### src/rtl/mem_port_arbiter.sv
// Shares one memory port between instruction fetch and load/store with a single
// transaction in flight; load/store has priority, bounded by a fetch starvation limit.
module mem_port_arbiter #(
    parameter int ADDR_W     = 32,
    parameter int DATA_W     = 32,
    parameter int STARVE_MAX = 4
) (
    input  logic                clk,
    input  logic                rst_n,
    input  logic                if_req_valid,
    input  logic [ADDR_W-1:0]   if_req_addr,
    output logic                if_req_ready,
    output logic                if_rsp_valid,
    output logic [DATA_W-1:0]   if_rsp_data,
    input  logic                ls_req_valid,
    input  logic [ADDR_W-1:0]   ls_req_addr,
    input  logic                ls_req_we,
    input  logic [DATA_W-1:0]   ls_req_wdata,
    input  logic [DATA_W/8-1:0] ls_req_be,
    output logic                ls_req_ready,
    output logic                ls_rsp_valid,
    output logic [DATA_W-1:0]   ls_rsp_data,
    output logic                mem_req_valid,
    input  logic                mem_req_ready,
    output logic [ADDR_W-1:0]   mem_addr,
    output logic                mem_we,
    output logic [DATA_W-1:0]   mem_wdata,
    output logic [DATA_W/8-1:0] mem_be,
    input  logic                mem_rsp_valid,
    input  logic [DATA_W-1:0]   mem_rsp_data,
    output logic                busy,
    output logic                err_stray
);

    localparam int BE_W  = DATA_W / 8;
    localparam int CNT_W = $clog2(STARVE_MAX + 1);
    localparam logic [CNT_W-1:0] STARVE_LIM = CNT_W'(STARVE_MAX);
    localparam logic OWNER_IF = 1'b0;
    localparam logic OWNER_LS = 1'b1;

    typedef enum logic [1:0] {IDLE, REQ, WAIT, RSP} state_e;

    state_e            state_q, state_d;
    logic              owner_q, owner_d;
    logic [CNT_W-1:0]  starve_q, starve_d;
    logic [ADDR_W-1:0] addr_q, addr_d;
    logic              we_q, we_d;
    logic [DATA_W-1:0] wdata_q, wdata_d;
    logic [BE_W-1:0]   be_q, be_d;
    logic [DATA_W-1:0] rdata_q, rdata_d;
    logic              err_q, err_d;
    logic              grant_if, grant_ls;

    // Fetch only beats a competing load/store once it has lost STARVE_MAX times in a row.
    always_comb begin
        grant_if = 1'b0;
        grant_ls = 1'b0;
        if (state_q == IDLE) begin
            if (ls_req_valid && !(if_req_valid && (starve_q == STARVE_LIM))) begin
                grant_ls = 1'b1;
            end else if (if_req_valid) begin
                grant_if = 1'b1;
            end
        end
    end

    always_comb begin
        state_d  = state_q;
        owner_d  = owner_q;
        starve_d = starve_q;
        addr_d   = addr_q;
        we_d     = we_q;
        wdata_d  = wdata_q;
        be_d     = be_q;
        rdata_d  = rdata_q;
        err_d    = err_q || (mem_rsp_valid && (state_q != WAIT));
        case (state_q)
            IDLE: begin
                if (grant_ls) begin
                    state_d = REQ;
                    owner_d = OWNER_LS;
                    addr_d  = ls_req_addr;
                    we_d    = ls_req_we;
                    wdata_d = ls_req_wdata;
                    be_d    = ls_req_be;
                    if (if_req_valid && (starve_q != STARVE_LIM)) begin
                        starve_d = starve_q + CNT_W'(1);
                    end
                end else if (grant_if) begin
                    state_d  = REQ;
                    owner_d  = OWNER_IF;
                    addr_d   = if_req_addr;
                    we_d     = 1'b0;
                    wdata_d  = '0;
                    be_d     = '1;
                    starve_d = '0;
                end
            end
            REQ: begin
                if (mem_req_ready) begin
                    state_d = WAIT;
                end
            end
            WAIT: begin
                if (mem_rsp_valid) begin
                    rdata_d = mem_rsp_data;
                    state_d = RSP;
                end
            end
            RSP: begin
                state_d = IDLE;
            end
            default: begin
                state_d = IDLE;
            end
        endcase
    end

    always_ff @(posedge clk) begin
        if (!rst_n) begin
            state_q  <= IDLE;
            owner_q  <= OWNER_IF;
            starve_q <= '0;
            addr_q   <= '0;
            we_q     <= 1'b0;
            wdata_q  <= '0;
            be_q     <= '0;
            rdata_q  <= '0;
            err_q    <= 1'b0;
        end else begin
            state_q  <= state_d;
            owner_q  <= owner_d;
            starve_q <= starve_d;
            addr_q   <= addr_d;
            we_q     <= we_d;
            wdata_q  <= wdata_d;
            be_q     <= be_d;
            rdata_q  <= rdata_d;
            err_q    <= err_d;
        end
    end

    // Handshake outputs are masked while reset is held so nothing is granted or pulsed.
    assign if_req_ready  = rst_n && grant_if;
    assign ls_req_ready  = rst_n && grant_ls;
    assign mem_req_valid = rst_n && (state_q == REQ);
    assign if_rsp_valid  = rst_n && (state_q == RSP) && (owner_q == OWNER_IF);
    assign ls_rsp_valid  = rst_n && (state_q == RSP) && (owner_q == OWNER_LS);
    assign if_rsp_data   = rdata_q;
    assign ls_rsp_data   = rdata_q;
    assign mem_addr      = addr_q;
    assign mem_we        = we_q;
    assign mem_wdata     = wdata_q;
    assign mem_be        = be_q;
    assign busy          = (state_q != IDLE);
    assign err_stray     = err_q;

endmodule

### config.mk
export PLATFORM = asap7
export DESIGN_NAME = mem_port_arbiter
export DESIGN_NICKNAME = d
export VERILOG_FILES = /design/src/rtl/mem_port_arbiter.sv
export SDC_FILE = /design/constraint.sdc
export NUM_CORES = 1
export LEC_CHECK = 0
export BUFFER_PORTS_ARGS = -buffer_cell BUFx2_ASAP7_75t_R
export CORE_ASPECT_RATIO = 1.4
export CORE_UTILIZATION = 51
export CORNER = BC
export DETAILED_ROUTE_END_ITERATION = 16
export PLACE_DENSITY = 0.83
export SLEW_MARGIN = 5
export SYNTH_ARGS = -nofsm -noshare
export SYNTH_HDL_FRONTEND = slang
export SYNTH_SLANG_ARGS = --single-unit
### constraint.sdc
# times in ps, capacitances in fF
create_clock -name clk -period 300 [get_ports clk]
set_input_delay 15 -clock clk [delete_from_list [all_inputs] [get_ports clk]]
set_output_delay 15 -clock clk [all_outputs]
set_load 3 [all_outputs]
==> results of run 1 <==
==> layout make-up <==
| class | count | share of cell area [%] |
|---|---|---|
| clock inverter | 4 | 0.6103 |
| timing repair buffer | 532 | 36.31 |
| tap | 100 | 2.713 |
| sequential | 108 | 29.30 |
| multi-input combinational | 268 | 25.01 |
| clock buffer | 12 | 1.505 |
| inverter | 112 | 4.557 |
==> timing repair <==
action	in CTS	in global routing
hold buffers	179	70
setup buffers	0	0
hold endpoints to repair	105	33
==> Yosys cell counts <==
cell type	n	area, um^2
AND2x2	3	0.2624
AND2x4	2	0.2916
AND3x1	37	3.237
AND4x1	1	0.1021
AO21x1	2	0.1750
AO31x2	1	0.2333
AO32x1	33	3.849
AOI21x1	1	0.1166
BUFx2	59	4.301
BUFx3	5	0.4374
BUFx4f	4	0.4666
BUFx6f	8	1.166
DFFHQNx1	108	31.49
INVx1	112	4.899
NAND2x1	34	2.974
NAND3x1	1	0.1604
NOR2x1	1	0.08748
NOR3x1	1	0.1604
OA211x2	33	3.849
OA21x2	45	4.593
OA31x2	2	0.4374
OAI21x1	1	0.1166
OR2x2	1	0.08748
OR3x1	66	5.774
OR4x1	2	0.2041
XNOR2x2	1	0.1604
==> layer usage <==
metal	global-route usage, %	vias to the layer above	routed length (um)
M7	0	-	0
M6	0	0	0
M5	5.333	0	143
M4	6.136	142	350
M3	26.80	689	1056
M2	26.44	3527	651
M1	-	2772	-
==> flip-flops by register name, indices dropped and copies added, names as in the netlist <==
name / count
mem_addr: 32
if_rsp_data: 32
err_stray: 1
starve_q: 3
mem_wdata: 32
owner_q: 1
mem_be: 4
state_q: 2
mem_we: 1
==> how the worst max path moves through the flow <==
stage	start	to	slack (ps)	cells past startpoint
final	state_q[1]$_SDFFE_PN0P_	ls_req_ready	45	4
after global routing	state_q[1]$_SDFFE_PN0P_	ls_req_ready	37	4
after CTS	state_q[1]$_SDFFE_PN0P_	ls_req_ready	47	4
after detailed placement	state_q[0]$_SDFFE_PN0P_	if_rsp_data[29]$_SDFFE_PN0P_	80	5
after global placement	state_q[0]$_SDFFE_PN0P_	if_rsp_data[28]$_SDFFE_PN0P_	84	5
after floorplan	state_q[0]$_SDFFE_PN0P_	if_rsp_data[10]$_SDFFE_PN0P_	133	7
==> cells in the final DEF (no fill, tap or decap), types with 3 or more instances in the layout <==
cell type  Yosys  layout
DFFHQNx1     108     108
AND2x2         3       3
OA21x2        45      45
OR3x1         66      65
NAND2x1       34      34
AO32x1        33      33
OA211x2       33      33
AND3x1        37      37
BUFx12         0       3
INVx1        112     112
BUFx6f         8       3
BUFx4          0       9
BUFx2         59     527
==> power by group through the flow <==
stage	Sequential [mW]	Clock [mW]	Combinational, mW
2_1_floorplan	0.661	0	0.314
3_3_place_gp	0.665	0	0.405
3_5_place_dp	0.666	0	0.410
4_1_cts	0.644	0.347	0.469
5_1_grt	0.648	0.363	0.532
6_report	0.646	0.346	0.514
==> critical path, delay by kind of cell, from the launching register on <==
kind | cells | cell delay [ps]
AO/OA/AOI/OAI | 1 | 35
flip-flops | 1 | 63
AND/OR/NAND/NOR | 2 | 56
buffers and inverters | 1 | 25
==> through the flow <==
stage	area [um^2]	worst slack [ps]	cells	hold slack, ps
floorplan	69.63	132.6	564	17.62
global placement	87.07	84.28	871	29.37
detailed placement	87.07	79.65	871	29.51
CTS	102.4	47.22	1066	-11.46
global route	107.5	37.40	1136	-0.5974
finish	107.5	45.30	1136	1.137
==> cell families (layout without fill, tap and decap cells) <==
kind of cell	Yosys count	count (layout)	share of synthesized area, %
AO/OA/AOI/OAI	118	118	19.20
XOR/XNOR	1	1	0.2303
buffers and inverters	188	660	16.19
AND/OR/NAND/NOR	149	149	19.16
flip-flops	108	108	45.23
==> reports/results.txt, run 1 <==
In this run the critical register-to-register path is captured at mem_addr[29]$_SDFFE_PN0P_. The later pin in the worst-skew pair is clocked with a latency of 49 ps. The number of nets handed over by synthesis was 703. The logs give 108 for the clock sink count and 50 for the number of cell rows.

The run gives 31.49 um^2 as the area of all sequential standard cells. Max-cap violations in this run came to 0. The critical path arrival is 240 ps. The tools report the root buffer selected by CTS as BUFx4. The tools report the final count of pins violating max slew as 0. The run finished with clean final reports.

The run gives 549 as the total of fill cells in the finished design. In this run the most critical hold path is launched from if_req_addr[22]. Setup slack on the worst reg-to-reg path comes out at 70 ps. Routability-driven placement finished with a final weighted congestion of 0.5491. The signal on the critical path passes through AND3x1 -> OA31x2 -> AND2x4 -> BUFx2.

The port buffer count was 278. Slowest stage cell on the critical path: DFFHQNx1. The number of gates resized after cts was 0; the die width was 11.88 um. The antenna diode count is 0. The worst setup path is captured at an output pin. The reported net switching power is 0.4670 mW, and the chip height is 15.83 um. Per report_power, the combinational group accounts for 34.1% of the total.

The setup path with the least slack is of type flop to output pin. For the DRC marker count from the first detailed-route iteration, the log shows 224. The tools report the HPWL reported at the end of detailed placement as 1331 um. The number of instances on the worst hold path is 4, and the share of total power in the clock network is 23.0%. The logs give 9 for the number of clock buffers inserted by TritonCTS and 0 for the count of endpoints failing hold in the final timing report.

The first TritonRoute pass finished after 4 iterations. Final routed wirelength across all metal layers: 2202 um. The logs give 6678 for the number of global-route vias before repair and 3 for the number of levels the H-tree was split into. The number of synthesized register bits is 108, and the delay of the slowest critical-path stage is 63 ps. Internal power comes to 1.039 mW. The area growth from synthesis to layout is 54.38%. The run gives 0 as the final global-route overflow total.

The run gives 1 as the number of synthesis warnings. The core region is 132.7 um^2. The multi-input combinational cells in the finished layout cover a total of 26.89 um^2. At the end of the flow the core is filled with cells to 81.02%.

IR analysis of the VDD net gives a maximum drop of 6246 uV. The tools report the number of top-level design ports as 279. The first global-routing pass estimated 3205 um of wire. The fmax is 3926 MHz, and the sequential share of power is 42.9%. The tools report the startpoint of the worst-slack reg-to-reg timing path as state_q[1]$_SDFFE_PN0P_. For the required time at the worst-slack endpoint, the log shows 285 ps. TritonCTS built the clock tree. The number of nets with antenna violations after detailed routing came out at 0. The path with the worst hold slack has its endpoint at mem_addr[22]$_SDFFE_PN0P_. For this design the static power due to leakage is 66.31 nW. Part of the Yosys area used for sequential elements: 45.23%. The final net count is 1170, and the transition time at the pin with the least slew margin is 229.6 ps. Cell depth of the worst flop-to-flop path: 6. The netlist uses 26 different library cells. The clock arrives with 2.698 ps of skew. The post-synthesis area per instance is 0.1235 um^2, and the starting density of the core is 52.48%. The post-route clock period utilization is 84.90%. In this run the worst hold path is classified as input pin to flop. In this run the worst path has a maximum fanout of 34. The die covers 187.9 um^2.

After detailed routing, the number of vias per cell comes to 6.276. Synthesis produced a netlist whose cell count is 564. The total setup violations reported at the end of the flow is 0, and the remaining design rule violation count is 0. Across all layers, the routed design uses 7130 vias.

The total chip power was 1.506 mW. Setup repair after global routing left no endpoint under its margin. The worst relative slew slack is 28.26%. After detailed routing, the average wire length per cell comes to 1.938 um.

The element type at the critical path start was a flop. Net switching is 31.01% of the power. Fraction of final layout cells sized beyond drive strength 1: 61.49%. Clock transition at the registers of the reported paths: 23 ps.

Global routing used 13.22% of the available tracks. The power density over the cells works out to 14010 nW/um^2. The clock passes through at most 2 buffers.

Entering global routing, the biggest net connects 93 pins. The final sum of negative setup slack came out at 0 ps. The minimum clock period is 254.7 ps, and the cell area after synthesis is 69.63 um^2.
No activity file was read; power rests on OpenSTA's default activity.
==> run 2, diff against run 1 <==
--- a/config.mk
+++ b/config.mk
@@ -7,10 +7,10 @@
 export LEC_CHECK = 0
 export BUFFER_PORTS_ARGS = -buffer_cell BUFx2_ASAP7_75t_R
 export CORE_ASPECT_RATIO = 1.4
-export CORE_UTILIZATION = 51
+export CORE_UTILIZATION = 47
 export CORNER = BC
 export DETAILED_ROUTE_END_ITERATION = 16
-export PLACE_DENSITY = 0.83
+export PLACE_DENSITY = 0.77
 export SLEW_MARGIN = 5
 export SYNTH_ARGS = -nofsm -noshare
 export SYNTH_HDL_FRONTEND = slang
==> constraint.sdc (replaced) <==
# times in ps, capacitances in fF
create_clock -name clk -period 245 [get_ports clk]
set_input_delay 12.25 -clock clk [delete_from_list [all_inputs] [get_ports clk]]
set_output_delay 12.25 -clock clk [all_outputs]
set_load 3 [all_outputs]
==> reports/results.txt, run 2 (synthesis results as in run 1) <==
The run finished with clean final reports. The run gives 65.43% (was 28.26%) as the worst relative slew slack. Count of TritonRoute iterations in the first routing pass: 4 (unchanged). TritonCTS built the clock tree. The combinational fraction of design power is 33.9% (was 34.1%), and the number of top-level design ports is 279 (unchanged).

The kind of critical path is flop to output pin (unchanged). The number of cell rows was 53 (was 50); the register-to-register path setup slack was 28 ps (was 70 ps). The number of levels the H-tree was split into was 3 (unchanged); the number of clock buffers inserted by TritonCTS was 9 (unchanged).

The reported net switching power was 0.5825 mW (was 0.4670 mW). The run gives 1202 (was 1136) as the non-filler instance count after layout. The leakage power figure is 69.53 nW (was 66.31 nW), and the total of fill cells in the finished design is 655 (was 549). The logs give 41.0% (was 42.9%) for the sequential share of power and 0 (unchanged) for the remaining design rule violation count.

The die outline area was 201.5 um^2 (was 187.9 um^2); the overall track demand over capacity in global routing was 11.40% (was 13.22%). Worst slack on hold paths: 2.915 ps (was 1.137 ps). The port buffer count is 278 (unchanged). The growth of design area from synthesis to finish is 61.45% (was 54.38%).

The clock transition at the registers of the reported paths was 27 ps (was 23 ps); the minimum clock period was 236.2 ps. The logs give 45.13 ps (was 79.65 ps) for the post-place setup slack and 0 ps (unchanged) for the final sum of negative setup slack. The placeable core region is 146.8 um^2 (was 132.7 um^2), and the post-route clock period utilization is 96.42%. The tools report the total area of multi-input combinational cells as 26.89 um^2 (unchanged).

The startpoint of the most critical hold path was mem_rsp_data[22] (was if_req_addr[22]). The max-cap violation count came out at 0 (unchanged). Area of placed instances: 87.45 um^2 (was 87.07 um^2). The logs give 0 (unchanged) for the number of nets with antenna violations after detailed routing and 3.090 ps (was 2.698 ps) for the setup skew after layout. The tools report the antenna diode count as 0 (unchanged). The logs give 46 (was 93) for the largest net degree at the start of global routing and 112.4 um^2 (was 107.5 um^2) for the final design area excluding fillers.

The starting density of the core is 47.43% (was 52.48%). Die width: 12.29 um (was 11.88 um). The transition time at the pin with the least slew margin was 110.6 ps (was 229.6 ps). The final net count was 1230 (was 1170); the cell depth of the worst flop-to-flop path was 6 (unchanged).

The design internal power came out at 1.344 mW (was 1.039 mW). The total chip power was 1.927 mW (was 1.506 mW); the switching portion of total power was 30.23% (was 31.01%). The final count of pins violating max slew came out at 0 (unchanged).

The worst hold path class is input pin to flop (unchanged). The total setup violations reported at the end of the flow is 0 (unchanged), and the power density over the cells is 17140 nW/um^2 (was 14010 nW/um^2). Kind of end point of the critical path: an output pin (unchanged). Element type at the critical path start: a flop (unchanged). The worst-case hold path end point was if_rsp_data[22]$_SDFFE_PN0P_ (was mem_addr[22]$_SDFFE_PN0P_). The delay of the slowest critical-path stage is 64 ps (was 63 ps). The tools report the endpoint of the lowest-slack register-to-register path as mem_addr[18]$_SDFFE_PN0P_ (was mem_addr[29]$_SDFFE_PN0P_).

The number of global-route vias before repair came out at 6531 (was 6678). Source-to-sink clock delay at the later pin of the worst-skew pair: 49 ps (about the same). Number of gates resized after cts: 0 (unchanged). Worst-path cell chain: AND3x1 -> OA31x2 -> AND2x4 -> BUFx2 (unchanged). The via-per-instance ratio is 6.083 (was 6.276). The maximum ir drop on the vdd rail is 9376 uV (was 6246 uV), and the count of buffers added by post-CTS timing repair for setup is 0 (unchanged). The post-layout worst setup margin is 8.782 ps (was 45.30 ps). For the final routed wirelength across all metal layers, the log shows 2220 um (was 2202 um). The startpoint of the worst-slack reg-to-reg timing path is state_q[1]$_SDFFE_PN0P_ (unchanged).

The run gives 76.57% (was 81.02%) as the fraction of the core area covered by cells at the end of the flow. The HPWL reported at the end of detailed placement came out at 1318 um (was 1331 um). The post-detailed-route wirelength per cell came out at 1.847 um (was 1.938 um). The most common library cell in the layout ignoring fill and taps was BUFx2 (unchanged). Root buffer selected by CTS: BUFx4 (unchanged). The total number of vias was 7312 (was 7130). The DRC marker count from the first detailed-route iteration was 210 (was 224).

The count of endpoints failing hold in the final timing report is 0 (unchanged). The number of instances on the worst hold path was 4 (unchanged); the fraction of final layout cells sized beyond drive strength 1 was 63.59% (was 61.49%). The number of buffer and inverter stages on the critical path is 1 (unchanged), and the required time at the worst-slack endpoint is 233 ps (was 285 ps).

The clock sink count is 108 (unchanged), and the critical path arrival is 224 ps (was 240 ps). Commonest cells after routing, fill and taps aside: 585 x BUFx2, 112 x INVx1, 108 x DFFHQNx1 (was 527 x BUFx2, 112 x INVx1, 108 x DFFHQNx1). The highest fanout seen on the critical path is 34 (unchanged), and the final global-route overflow total is 0 (unchanged). For the first-pass GRT wire length, the log shows 3009 um (was 3205 um). For the share of total power in the clock network, the log shows 25.1% (was 23.0%). Setup repair after global routing left no endpoint under its margin. The number of hold-repair buffers added at the cts stage was 181 (was 179). The chip height came out at 16.40 um (was 15.83 um). The slowest stage cell on the critical path is DFFHQNx1 (unchanged). The cell count after placement came out at 880 (was 871). The buffer levels on the longest clock path is 2 (unchanged), and the fmax is 4233 MHz.

The tools report the area of all sequential standard cells as 31.49 um^2 (unchanged). The cell class contributing the biggest share of worst-path delay was flip-flops (unchanged). Global placement routability congestion: 0.5509 (was 0.5491).
[run 2: routing by layer]
layer | wire length (um) | up-vias | track usage [%]
M7 | 0 | - | 0
M6 | 0 | 0 | 0
M5 | 130 | 0 | 4.815
M4 | 320 | 129 | 5.739
M3 | 1090 | 638 | 22.85
M2 | 679 | 3653 | 22.56
M1 | - | 2892 | -
[run 2: final cells by class]
cell class                      count  area share, %
Multi-Input combinational cell    268          23.91
Timing Repair Buffer              592          38.59
Sequential cell                   108          28.01
Inverter                          112          4.357
Clock buffer                       13          1.867
Tap cell                          106          2.749
Clock inverter                      3         0.5058
[run 2: power groups by stage]
stage          clock [mW]  sequential (mW)  combinational [mW]
2_1_floorplan           0            0.809               0.384
3_3_place_gp            0            0.815               0.498
3_5_place_dp            0            0.816               0.503
4_1_cts             0.484            0.789               0.577
5_1_grt             0.502            0.793               0.675
6_report            0.484            0.790               0.653
[run 2: tightest hold or removal path: stages]
cell	delay, ps
BUFx2	10
BUFx2	12
BUFx2	12
OA211x2	21
[run 2: worst max-delay path by stage]
stage | from | endpoint | slack (ps) | cells past startpoint
after detailed placement | state_q[1]$_SDFFE_PN0P_ | mem_addr[26]$_SDFFE_PN0P_ | 45 | 5
final | state_q[1]$_SDFFE_PN0P_ | ls_req_ready | 9 | 4
after global placement | state_q[1]$_SDFFE_PN0P_ | mem_addr[11]$_SDFFE_PN0P_ | 47 | 4
after floorplan | state_q[0]$_SDFFE_PN0P_ | if_rsp_data[10]$_SDFFE_PN0P_ | 78 | 7
after CTS | state_q[1]$_SDFFE_PN0P_ | ls_req_ready | 9 | 4
after global routing | state_q[1]$_SDFFE_PN0P_ | ls_req_ready | 0.2 | 4
==> run 3, diff against run 2 <==
==> constraint.sdc (replaced) <==
# times in ps, capacitances in fF
create_clock -name clk -period 260 [get_ports clk]
set_input_delay 13 -clock clk [delete_from_list [all_inputs] [get_ports clk]]
set_output_delay 13 -clock clk [all_outputs]
set_load 3 [all_outputs]
==> reports/results.txt, run 3 (synthesis results as in run 1) <==
The run finished with clean final reports. The remaining design rule violation count is 0 (unchanged), and the reported net switching power is 0.5248 mW (was 0.5825 mW). The overall track demand over capacity in global routing was 11.56% (was 11.40%); the delay of the slowest critical-path stage was 63 ps (was 64 ps).

The die width works out to 12.29 um (unchanged). The die outline area is 201.5 um^2 (unchanged), and the via-per-instance ratio is 6.191 (was 6.083). For the DRC marker count from the first detailed-route iteration, the log shows 166 (was 210). The logs give 49 ps (about the same) for the source-to-sink clock delay at the later pin of the worst-skew pair and 1043 um (was 1090 um) for the routed length on M3. The total chip power was 1.692 mW (was 1.927 mW). The global placement routability congestion was 0.5630 (was 0.5509); the transition time at the pin with the least slew margin was 224.3 ps (was 110.6 ps).

The critical path arrival came out at 301 ps (was 224 ps). The number of levels the H-tree was split into came out at 3 (unchanged). The run gives 53 (unchanged) as the number of cell rows.

Final sum of negative setup slack: 0 ps (unchanged). Kind of end point of the critical path: a flop (was an output pin). The final design area excluding fillers is 110.3 um^2 (was 112.4 um^2), and the final global-route overflow total is 0 (unchanged). The number of clock buffers inserted by TritonCTS was 9 (unchanged). The starting density of the core is 47.43% (unchanged), and the count of TritonRoute iterations in the first routing pass is 4 (unchanged).

The tools report the placeable core region as 146.8 um^2 (unchanged). For the total number of vias, the log shows 7343 (was 7312). The fraction of final layout cells sized beyond drive strength 1 is 63.06% (was 63.59%), and the M4 wire length is 304 um (was 320 um). The sequential share of power was 44.0% (was 41.0%). The setup skew after layout is 3.254 ps (was 3.090 ps), and the buffer levels on the longest clock path is 2 (unchanged).

Post-place setup slack: 59.06 ps (was 45.13 ps). The final routed wirelength across all metal layers is 2135 um (was 2220 um), and the clock transition at the registers of the reported paths is 23 ps (was 27 ps). The largest net degree at the start of global routing is 99 (was 46).

Worst hold path class: input pin to flop (unchanged). The highest fanout seen on the critical path was 98 (was 34); the max-cap violation count was 0 (unchanged). The run gives 87.16 um^2 (was 87.45 um^2) as the area of placed instances. The growth of design area from synthesis to finish is 58.33% (was 61.45%). The minimum clock period is 253.9 ps. Setup repair after global routing left no endpoint under its margin. Post-layout worst setup margin: 6.088 ps (was 8.782 ps).

The run gives 36.0% (was 33.9%) as the combinational fraction of design power. Commonest cells after routing, fill and taps aside: 574 x BUFx2, 112 x INVx1, 108 x DFFHQNx1 (was 585 x BUFx2, 112 x INVx1, 108 x DFFHQNx1). Worst-path cell chain: AND2x4 -> OAI21x1 -> BUFx6f -> AO32x1 -> BUFx2 (was AND3x1 -> OA31x2 -> AND2x4 -> BUFx2). Leakage power figure: 67.75 nW (was 69.53 nW).

Switching portion of total power: 31.02% (was 30.23%). Final count of pins violating max slew: 0 (unchanged). Post-detailed-route wirelength per cell: 1.800 um (was 1.847 um). Element type at the critical path start: a flop (unchanged). The number of gates resized after cts came out at 0 (unchanged). The power density over the cells was 15350 nW/um^2 (was 17140 nW/um^2).

Total setup violations reported at the end of the flow: 0 (unchanged). The tools report the design internal power as 1.167 mW (was 1.344 mW). The root buffer selected by CTS is BUFx4 (unchanged).

Timing would allow up to 3938 MHz. M2 routed wirelength after detailed routing: 669 um (was 679 um). The run gives 661 (was 655) as the total of fill cells in the finished design. The run gives 0 (unchanged) as the number of nets with antenna violations after detailed routing. The fraction of the core area covered by cells at the end of the flow is 75.09% (was 76.57%).

Final net count: 1215 (was 1230). The chip height works out to 16.40 um (unchanged). The run gives 181 (unchanged) as the number of hold-repair buffers added at the cts stage.

The maximum ir drop on the vdd rail came out at 6949 uV (was 9376 uV). TritonCTS built the clock tree. The required time at the worst-slack endpoint was 308 ps (was 233 ps). The run gives 0 (unchanged) as the count of buffers added by post-CTS timing repair for setup. The slowest stage cell on the critical path is DFFHQNx1 (unchanged).

Worst relative slew slack: 29.90% (was 65.43%). For the share of total power in the clock network, the log shows 20.0% (was 25.1%). Most common library cell in the layout ignoring fill and taps: BUFx2 (unchanged). The count of endpoints failing hold in the final timing report is 0 (unchanged), and the post-route clock period utilization is 97.66%. The run gives 3046 um (was 3009 um) as the first-pass GRT wire length. The number of top-level design ports was 279 (unchanged). The number of global-route vias before repair was 6584 (was 6531). For the antenna diode count, the log shows 0 (unchanged).

The port buffer count is 278 (unchanged). The HPWL reported at the end of detailed placement is 1295 um (was 1318 um). The kind of critical path is flop to flop (was flop to output pin). The clock sink count was 108 (unchanged).
[run 3: critical path, delay by kind of cell (launching register included)]
kind                   cells  cell delay (ps)
flip-flops                 1               63
AO/OA/AOI/OAI              2               62
AND/OR/NAND/NOR            1               21
buffers and inverters      2               35
[run 3: metal layers]
layer  GRT usage, %  up-vias  share of wire (%)
M1                -     2861                  -
M2            23.38     3674                 31
M3            23.50      676                 49
M4            5.361      130                 14
M5            4.285        2                5.5
M6                0        0                  0
M7                0        -                  0
[run 3: cell type report]
| cell class | instances | area [um^2] | share of cell area, % |
|---|---|---|---|
| clock inverters | 3 | 0.2479 | 0.2248 |
| multi-input cells | 268 | 26.89 | 24.39 |
| repair buffers | 577 | 42.30 | 38.36 |
| flip-flops and latches | 108 | 31.49 | 28.56 |
| well taps | 106 | 3.091 | 2.803 |
| inverters | 112 | 4.899 | 4.443 |
| clock buffers | 12 | 1.341 | 1.217 |
[run 3: final timing paths]
kind	start	endpoint	slack, ps	cells after the start
hold reg to reg	err_stray$_SDFF_PN0_	err_stray$_SDFF_PN0_	47	2
setup / recovery	state_q[1]$_SDFFE_PN0P_	mem_wdata[17]$_SDFFE_PN0P_	6	5
setup reg to reg	state_q[1]$_SDFFE_PN0P_	mem_wdata[17]$_SDFFE_PN0P_	6	5
hold / removal	ls_req_addr[16]	mem_addr[16]$_SDFFE_PN0P_	2	4
[run 3: power groups by stage]
stage / registers (mW) / clock network [mW] / logic [mW]
final: 0.744 / 0.339 / 0.610
after global routing: 0.747 / 0.356 / 0.631
after CTS: 0.743 / 0.342 / 0.541
after detailed placement: 0.768 / 0 / 0.472
after global placement: 0.768 / 0 / 0.467
after floorplan: 0.763 / 0 / 0.362
[run 3: through the flow]
stage                     hold slack (ps)  instances
after detailed placement            27.52        876
after global placement              27.37        876
after CTS                          -13.22       1072
final                               1.915       1186
after floorplan                     15.62        564
after global routing              -0.1044       1186
